`config.mk`:
```
export PLATFORM = asap7
export DESIGN_NAME = prom16_loader
export DESIGN_NICKNAME = d
export VERILOG_FILES = /design/src/rtl/prom16_loader.sv
export SDC_FILE = /design/constraint.sdc
export NUM_CORES = 1
export LEC_CHECK = 0
export BUFFER_PORTS_ARGS = -buffer_cell BUFx3_ASAP7_75t_R
export CAP_MARGIN = 20
export CORE_MARGIN = 1
export CORE_UTILIZATION = 49
export CORNER = TC
export DETAILED_ROUTE_END_ITERATION = 16
export GPL_TIMING_DRIVEN = 1
export MAX_ROUTING_LAYER = M5
export PLACE_DENSITY = 0.87
export SLEW_MARGIN = 10
export SYNTH_ARGS = -nofsm -noshare
export SYNTH_HDL_FRONTEND = slang
export SYNTH_SLANG_ARGS = --single-unit
```
`constraint.sdc`:
```
# times in ps, capacitances in fF
create_clock -name clk -period 270 [get_ports clk]
set_clock_uncertainty 20 [all_clocks]
set_input_delay 54 -clock clk [delete_from_list [all_inputs] [get_ports clk]]
set_output_delay 54 -clock clk [all_outputs]
set_load 0.5 [all_outputs]
```
`src/rtl/prom16_loader.sv`:
```
// prom16_loader: accepts 16 program bytes over valid/ready and writes them to prom16_8bit addresses 0..15.
// Define PROM16_LOADER_VERIFY_EN to add a read-back pass that compares the memory sum against the checksum.
module prom16_loader #(
    parameter int DEPTH = 16,
    parameter int AW    = 4,
    parameter int DW    = 8
) (
    input  logic          clk,
    input  logic          clr,
    input  logic          start,
    input  logic [DW-1:0] in_data,
    input  logic          in_valid,
    output logic          in_ready,
    output logic [DW-1:0] mem_data_in,
    output logic [AW-1:0] mem_addr,
    output logic          mem_low_load,
    output logic          mem_low_o_en,
    input  logic [DW-1:0] mem_data_out,
    output logic          busy,
    output logic          done,
    output logic          err,
    output logic [DW-1:0] checksum
);

    typedef enum logic [2:0] {
        S_IDLE,
        S_WAIT_BYTE,
        S_WRITE,
        S_DONE
`ifdef PROM16_LOADER_VERIFY_EN
        , S_VERIFY
`endif
    } state_t;

    localparam logic [AW-1:0] LAST = AW'(DEPTH - 1);

    state_t        r_state, w_state_next;
    logic [AW-1:0] r_index, w_index_next;
    logic          r_in_ready, w_in_ready_next;
    logic [DW-1:0] r_mem_data_in, w_mem_data_in_next;
    logic [AW-1:0] r_mem_addr, w_mem_addr_next;
    logic          r_low_load, w_low_load_next;
    logic          r_busy, w_busy_next;
    logic          r_done, w_done_next;
    logic [DW-1:0] r_checksum, w_checksum_next;
    logic          w_accept;
    logic          w_last_index;

`ifdef PROM16_LOADER_VERIFY_EN
    logic          r_low_o_en, w_low_o_en_next;
    logic          r_err, w_err_next;
    logic [DW-1:0] r_rb_sum, w_rb_sum_next;
    logic [DW-1:0] w_rb_sum_final;

    assign w_rb_sum_final = r_rb_sum + mem_data_out;
`endif

    assign w_accept     = (r_state == S_WAIT_BYTE) && in_valid && r_in_ready;
    assign w_last_index = (r_index == LAST);

    always_ff @(posedge clk) begin
        if (clr) begin
            r_state <= S_IDLE;
        end else begin
            r_state <= w_state_next;
        end
    end

    always_comb begin
        w_state_next = r_state;
        unique case (r_state)
            S_IDLE, S_DONE: begin
                if (start) w_state_next = S_WAIT_BYTE;
            end
            S_WAIT_BYTE: begin
                if (w_accept) w_state_next = S_WRITE;
            end
            S_WRITE: begin
                if (w_last_index) begin
`ifdef PROM16_LOADER_VERIFY_EN
                    w_state_next = S_VERIFY;
`else
                    w_state_next = S_DONE;
`endif
                end else begin
                    w_state_next = S_WAIT_BYTE;
                end
            end
`ifdef PROM16_LOADER_VERIFY_EN
            S_VERIFY: begin
                if (r_mem_addr == LAST) w_state_next = S_DONE;
            end
`endif
            default: w_state_next = S_IDLE;
        endcase
    end

    // Next values for every registered output; outputs only change on state events.
    always_comb begin
        w_index_next       = r_index;
        w_in_ready_next    = r_in_ready;
        w_mem_data_in_next = r_mem_data_in;
        w_mem_addr_next    = r_mem_addr;
        w_low_load_next    = r_low_load;
        w_busy_next        = r_busy;
        w_done_next        = r_done;
        w_checksum_next    = r_checksum;
`ifdef PROM16_LOADER_VERIFY_EN
        w_low_o_en_next    = r_low_o_en;
        w_err_next         = r_err;
        w_rb_sum_next      = r_rb_sum;
`endif
        unique case (r_state)
            S_IDLE, S_DONE: begin
                if (start) begin
                    w_index_next    = '0;
                    w_checksum_next = '0;
                    w_done_next     = 1'b0;
                    w_busy_next     = 1'b1;
                    w_in_ready_next = 1'b1;
                    w_mem_addr_next = '0;
`ifdef PROM16_LOADER_VERIFY_EN
                    w_err_next      = 1'b0;
`endif
                end
            end
            S_WAIT_BYTE: begin
                if (w_accept) begin
                    w_mem_data_in_next = in_data;
                    w_mem_addr_next    = r_index;
                    w_checksum_next    = r_checksum + in_data;
                    w_in_ready_next    = 1'b0;
                    w_low_load_next    = 1'b0;
                end
            end
            S_WRITE: begin
                w_low_load_next = 1'b1;
                if (w_last_index) begin
`ifdef PROM16_LOADER_VERIFY_EN
                    // Read enable asserts on the same edge the write strobe releases.
                    w_low_o_en_next = 1'b0;
                    w_mem_addr_next = '0;
                    w_rb_sum_next   = '0;
`else
                    w_done_next     = 1'b1;
                    w_busy_next     = 1'b0;
                    w_mem_addr_next = '0;
`endif
                end else begin
                    w_index_next    = r_index + 1'b1;
                    w_in_ready_next = 1'b1;
                end
            end
`ifdef PROM16_LOADER_VERIFY_EN
            S_VERIFY: begin
                w_rb_sum_next   = w_rb_sum_final;
                w_mem_addr_next = r_mem_addr + 1'b1;
                if (r_mem_addr == LAST) begin
                    w_err_next      = (w_rb_sum_final != r_checksum);
                    w_low_o_en_next = 1'b1;
                    w_done_next     = 1'b1;
                    w_busy_next     = 1'b0;
                    w_mem_addr_next = '0;
                end
            end
`endif
            default: ;
        endcase
    end

    always_ff @(posedge clk) begin
        if (clr) begin
            r_index       <= '0;
            r_in_ready    <= 1'b0;
            r_mem_data_in <= '0;
            r_mem_addr    <= '0;
            r_low_load    <= 1'b1;
            r_busy        <= 1'b0;
            r_done        <= 1'b0;
            r_checksum    <= '0;
`ifdef PROM16_LOADER_VERIFY_EN
            r_low_o_en    <= 1'b1;
            r_err         <= 1'b0;
            r_rb_sum      <= '0;
`endif
        end else begin
            r_index       <= w_index_next;
            r_in_ready    <= w_in_ready_next;
            r_mem_data_in <= w_mem_data_in_next;
            r_mem_addr    <= w_mem_addr_next;
            r_low_load    <= w_low_load_next;
            r_busy        <= w_busy_next;
            r_done        <= w_done_next;
            r_checksum    <= w_checksum_next;
`ifdef PROM16_LOADER_VERIFY_EN
            r_low_o_en    <= w_low_o_en_next;
            r_err         <= w_err_next;
            r_rb_sum      <= w_rb_sum_next;
`endif
        end
    end

    assign in_ready     = r_in_ready;
    assign mem_data_in  = r_mem_data_in;
    assign mem_addr     = r_mem_addr;
    assign mem_low_load = r_low_load;
    assign busy         = r_busy;
    assign done         = r_done;
    assign checksum     = r_checksum;

`ifdef PROM16_LOADER_VERIFY_EN
    assign mem_low_o_en = r_low_o_en;
    assign err          = r_err;
`else
    logic w_unused_rdata;
    assign w_unused_rdata = ^mem_data_out;
    assign mem_low_o_en   = 1'b1;
    assign err            = 1'b0;
`endif

endmodule

```
==> summary.md, run 1 <==
| Metric | Value |
|---|---|
| Drt pass-1 iters | 3 |
| First-pass GRT wire length | 900 um |
| Fin area | 34.6 um2 |
| H-tree depth | 2 |
| HP Start | start |
| Power density over cell area | 9090 nW/um2 |
| Skew-Pair Late Insertion Delay | 52 ps |
| VDD IR max | 1.81 mV |
| Failing checks | setup timing |
| Hold WC Path Type | in -> reg |
| Die H | 9.32 um |
| Post-route antenna net violation count | 0 |
| Core Region | 51.2 um2 |
| Unrepaired setup endpoints after global routing | true |
| Worst-path clk slew | 31 ps |
| WL/cell | 1.50 um |
| Setup CP Type | reg -> reg |
| Pin count of the biggest net entering global routing | 16 |
| Starting density of the core | 0.514 |
| TritonCTS Buffers | 5 |
| Most frequent cells in the layout | BUFx3, INVx1, DFFHQNx1 |
| Via Count | 2125 |
| Top fanout value on the critical path | 2 |
| Dpl hpwl | 401 um |
| IO Port Bufs | 35 |
| Worst-Margin Slew | 64.0 ps |
| CP Launch Point | checksum[0] |
| Post-Synthesis Cells | 225 |
| R2R Path End | checksum[6] |
| I/O pin count | 46 |
| Final net count | 316 |
| Hold Crit Depth | 3 |
| Hold Buf Count CTS | 0 |
| Crit path time final | 296 ps |
| FF-to-FF path depth | 9 |
| CP Capture Type | flip-flop |
| Max Cap Viol | 0 |
| Drc violations | 0 |
| Post-Syn Area | 26.3 um2 |
| Synth Flop Type | DFFHQNx1 |
| CTS tree | done |
| Most common cell after layout, fill and taps aside | BUFx3 |
| Syn_area_per_cell | 0.117 um2 |
| Gpl congestion | 0.593 |
| Filler cell count | 278 |
| Leakage | 36.0 nW |
| Relative slew slack | 0.800 |
| Final core utilization | 0.677 |
| Share of layout cells above drive strength 1 | 0.456 |
| Antenna diode count | 0 |
| Outcome | finished with violations |
| Vias in the first global route | 2101 |
| CP required | 291 ps |
| Yosys cell types | 32 |
| Die width | 9.32 um |
| Crit share post-route | 1.10 |
| Worst R2R Start | checksum[0] |
| Min-Delay Endpoint | r_index[3] |
| Synth Warn # | 1 |
| # clock sinks | 30 |
| Setup TNS | -54.6 ps |
| Crit start category | flip-flop |
| DRT iter0 DRCs | 33 |
| Via density | 6.11 |
| Die area | 86.9 um2 |
| PnR Total Power | 0.315 mW |
| Gr ovfl total | 0 |
| Drt total wl | 523 um |
| Setup ws final | -25.7 ps |
| Post-synthesis sequential area ratio | 0.333 |
| Synthesized flop and latch total | 30 |
| Setup-failing EPs final | 4 |
| Final hold violations | 0 |
| Async set-reset flop share out of synthesis | 0 |
| CTS root buffer | BUFx2 |
| R2R Setup Slk | -26 ps |
| Core Rows | 26 |
| Max-slew violations | 0 |
| Crit path DAT | 317 ps |
| Layout area overhead | 31.8% |
| F_max | 3380 MHz |
| Total track usage | 0.103 |
| Post-DP Area | 33.1 um2 |
| CTS max path bufs | 2 |
| Mapped Nets | 246 |
[through the flow]
step                      cells  worst slack (ps)  hold WS [ps]
after floorplan             225             -26.1          36.8
after global placement      335             -23.7          39.3
after detailed placement    335             -26.8          39.9
after CTS                   347             -24.3          9.63
after global routing        348             -42.1          9.04
final                       348             -25.7          11.0
[power breakdown]
group | switching, mW | total, mW | internal, mW
clock | 0.0468 | 0.0913 | 0.0445
sequential | 0.00425 | 0.143 | 0.139
combinational | 0.0382 | 0.0809 | 0.0426
[worst max-delay path by stage]
stage | to | slack, ps | cells past startpoint
2_1_floorplan | checksum[6] | -26 | 9
3_3_place_gp | checksum[6] | -24 | 9
3_5_place_dp | checksum[6] | -27 | 9
4_1_cts | checksum[6] | -24 | 9
5_1_grt | checksum[6] | -42 | 9
6_report | checksum[6] | -26 | 9
[metal layers]
layer	track usage	vias up	routed length [um]
M4	0.0281	28	40
M1	-	883	-
M7	-	-	0
M3	0.165	106	271
M2	0.162	1108	187
M5	0.0308	0	25
M6	-	0	0
[flip-flops by register name (all words and copies together), names as in the netlist]
name	flops
checksum	8
mem_data_in	8
mem_addr	4
r_index	4
r_state	2
busy	1
done	1
in_ready	1
mem_low_load	1
[kinds of logic after synthesis]
group | Yosys count | share of synthesized area
buf+inv | 53 | 0.104
compound gates | 52 | 0.232
flops | 30 | 0.333
other cells | 2 | 0.00333
simple gates | 77 | 0.263
xor+xnor | 6 | 0.0372
fa+ha+maj | 5 | 0.0277
[Yosys cell counts, types with 2 or more instances]
master / instances / area share
OR3x1: 20 / 0.067
NAND2x1: 20 / 0.067
OAI21x1: 2 / 0.0089
OAI22x1: 2 / 0.011
MAJx2: 4 / 0.020
OR2x2: 5 / 0.017
BUFx2: 11 / 0.031
AO221x1: 2 / 0.011
AO21x1: 5 / 0.017
NOR2x1: 9 / 0.030
AND3x1: 6 / 0.020
AOI211x1: 2 / 0.013
OA211x2: 11 / 0.049
DFFHQNx1: 30 / 0.33
AO32x1: 4 / 0.018
INVx2: 2 / 0.0044
AOI21x1: 11 / 0.049
INVx1: 38 / 0.063
OR4x1: 5 / 0.019
AND2x2: 9 / 0.030
XNOR2x2: 5 / 0.031
AO22x1: 2 / 0.010
OA21x2: 10 / 0.039
AND4x1: 2 / 0.0078
[worst max-delay path, stage by stage, from the launching register on]
cell and delay (ps):
DFFHQNx1 59, INVx1 13, AND2x2 23, FAx1 26, INVx1 16, MAJx2 31, AO221x1 31, NAND2x1 19
OA211x2 30, OR3x1 15
[layout make-up]
class / count / area (um2) / share of cell area
clock buffers: 8 / 0.758 / 0.0219
flip-flops and latches: 30 / 8.76 / 0.253
repair buffers: 75 / 6.74 / 0.194
well taps: 52 / 1.52 / 0.0438
multi-input cells: 140 / 14.9 / 0.430
tie cells: 2 / 0.0875 / 0.00253
inverters: 41 / 1.88 / 0.0543
[repair_timing]
item,in CTS,in global routing
pin swaps,3,1
setup buffers,4,1
setup endpoints to repair,6,12
gates resized for setup,1,5
(Power assumes the default switching activity.)
==> inputs of run 2 (changes only) <==
--- a/config.mk
+++ b/config.mk
@@ -14,3 +14,2 @@
 export GPL_TIMING_DRIVEN = 1
-export MAX_ROUTING_LAYER = M5
 export PLACE_DENSITY = 0.87
==> constraint.sdc (replaced) <==
# times in ps, capacitances in fF
create_clock -name clk -period 270 [get_ports clk]
set_clock_uncertainty 20 [all_clocks]
set_input_delay 13.5 -clock clk [delete_from_list [all_inputs] [get_ports clk]]
set_output_delay 13.5 -clock clk [all_outputs]
set_load 0.5 [all_outputs]
==> summary.md, run 2 (same netlist as run 1, synthesis figures left out) <==
| Metric | Value |
|---|---|
| Outcome | finished with violations |
| Failing checks | setup timing |
| Pint | 0.208 mW (-7.9%) |
| Dpl hpwl | 388 um (-3.2%) |
| TritonCTS Buffers | 5 (unchanged) |
| Worst-Margin Slew | 95.7 ps (+31.7 ps) |
| Vias in the first global route | 2138 (+1.8%) |
| Crit-path slowest cell | DFFHQNx1 |
| CTS max path bufs | 2 (unchanged) |
| Via Count | 2208 (+3.9%) |
| WL/cell | 1.51 um (+0.37%) |
| Antenna diode count | 0 (unchanged) |
| Crit path DAT | 316 ps (about the same) |
| Worst-path clk slew | 29 ps (-2 ps) |
| Hold WC Path Type | in -> reg |
| Die H | 9.32 um (unchanged) |
| Total track usage | 0.0792 (-0.0241) |
| Final net count | 324 (+2.5%) |
| Most frequent cells in the layout | BUFx3, INVx1, DFFHQNx1 |
| VDD IR max | 2.40 mV (+33%) |
| Comb pwr share | 0.281 (+0.024) |
| Starting density of the core | 0.514 (unchanged) |
| Wl on M2 | 195 um (+4.3%) |
| Share of layout cells above drive strength 1 | 0.470 (+0.0141) |
| Most common cell after layout, fill and taps aside | BUFx3 |
| Final hold violations | 0 (unchanged) |
| DRT iter0 DRCs | 18 (-45%) |
| Sequential share of power | 0.486 (+0.033) |
| Top fanout value on the critical path | 2 (unchanged) |
| # clock sinks | 30 (unchanged) |
| Clock share of power | 0.234 (-0.056) |
| Unrepaired setup endpoints after global routing | true |
| Leakage | 36.3 nW (+0.80%) |
| Fin area | 34.9 um2 (+0.88%) |
| IO Port Bufs | 35 (unchanged) |
| Crit start category | flip-flop |
| Skew-Pair Late Insertion Delay | 50 ps (about the same) |
| Setup CP Type | reg -> reg |
| Switching Fraction | 0.294 (+0.0106) |
| Relative slew slack | 0.701 (-0.0990) |
| Core Rows | 26 (unchanged) |
| CP Capture Type | flip-flop |
| Sw Pwr | 0.0865 mW (-3.0%) |
| Core Region | 51.2 um2 (unchanged) |
| Final core utilization | 0.683 (+0.00598) |
| Gr ovfl total | 0 (unchanged) |
| Uppermost layer routed | M5 |
| Pin count of the biggest net entering global routing | 17 (+1) |
| Filler cell count | 276 (-0.72%) |
| Power density over cell area | 8420 nW/um2 (-7.4%) |
| Final hold slack | 2.25 ps (-8.75 ps) |
| Setup ws final | -23.9 ps (+1.79 ps) |
| CTS root buffer | BUFx2 |
| Layout area overhead | 32.9% |
| Die width | 9.32 um (unchanged) |
| Drt pass-1 iters | 4 (+1) |
| Gpl congestion | 0.533 (-10%) |
| M4 Wirelength | 43 um (+7.5%) |
| CP required | 293 ps (about the same) |
| Crit share post-route | 1.09 (-0.00664) |
| Drt total wl | 534 um (+2.1%) |
| Crit path time final | 294 ps (-1.79 ps) |
| Sequence of cells on the critical path | INVx1, AND2x2, FAx1, INVx1, MAJx2, AO221x1, NAND2x1, OA211x2, OR3x1 |
| Drc violations | 0 (unchanged) |
| I/O pin count | 46 (unchanged) |
| Die area | 86.9 um2 (unchanged) |
| Critical Path Most Common Cell | INVx1 |
| Max-slew violations | 0 (unchanged) |
| Setup-failing EPs final | 5 (+1) |
| F_max | 3400 MHz (+0.61%) |
| Max Cap Viol | 0 (unchanged) |
| CP max stage delay | 59 ps (about the same) |
| Worst slack, placed | -25.9 ps (+0.872 ps) |
| H-tree depth | 2 (unchanged) |
| Post-route antenna net violation count | 0 (unchanged) |
| First-pass GRT wire length | 901 um (+0.11%) |
| Post-DP Area | 32.1 um2 (-3.0%) |
| M3 WL | 270 um (-0.37%) |
| Via density | 6.24 (+2.1%) |
| CTS tree | done |
[run 2: final timing paths]
| check | end | from | cells past startpoint | slack [ps] |
|---|---|---|---|---|
| setup / recovery | checksum[6] | checksum[0] | 9 | -24 |
| hold / removal | r_state[0] | start | 5 | 2 |
| setup reg to reg | checksum[6] | checksum[0] | 9 | -24 |
| hold reg to reg | mem_data_in[5] | mem_data_in[5] | 1 | 41 |
[run 2: metrics by stage]
stage,total power [mW],TNS (ps),std cells
after floorplan,0.198,-51.7,225
after global placement,0.219,-40.2,323
after detailed placement,0.220,-60.6,323
after CTS,0.290,-42.2,351
after global routing,0.303,-105,354
final,0.294,-69.1,354
[run 2: worst max-delay path: cells and delay by family, from the launching register on]
| kind | cells | cell delay (ps) |
|---|---|---|
| flip-flops | 1 | 59 |
| adder cells (fa/ha/maj) | 2 | 61 |
| buffers and inverters | 2 | 31 |
| AO/OA/AOI/OAI | 2 | 60 |
| AND/OR/NAND/NOR | 3 | 54 |
[run 2: repair_timing]
action / in CTS / in global routing
hold buffers: 15 / 1
pin swaps: 11 / 10
endpoints found under the hold margin: 22 / 1
endpoints found under the setup margin: 4 / 10
setup buffers: 7 / 3
resized for setup: 2 / 5
[run 2: area by class of cell]
cell class / count / area [um2] / share of cell area
Sequential cell: 30 / 8.76 / 0.251
Tie cell: 2 / 0.0875 / 0.00250
Multi-Input combinational cell: 140 / 15.0 / 0.428
Inverter: 41 / 1.88 / 0.0538
Timing Repair Buffer: 83 / 7.26 / 0.208
Tap cell: 52 / 1.52 / 0.0434
Clock buffer: 6 / 0.481 / 0.0138
[run 2: metal layers]
metal	track usage	vias to the layer above
M7	0	-
M6	0	0
M5	0.0284	0
M4	0.0230	29
M3	0.169	125
M2	0.163	1158
M1	-	896
[run 2: power by group through the flow]
stage / Clock [mW] / Combinational (mW) / Sequential, mW
after floorplan: 0 / 0.0505 / 0.148
after global placement: 0 / 0.0709 / 0.148
after detailed placement: 0 / 0.0714 / 0.148
after CTS: 0.0697 / 0.0780 / 0.143
after global routing: 0.0730 / 0.0864 / 0.143
final: 0.0688 / 0.0826 / 0.143
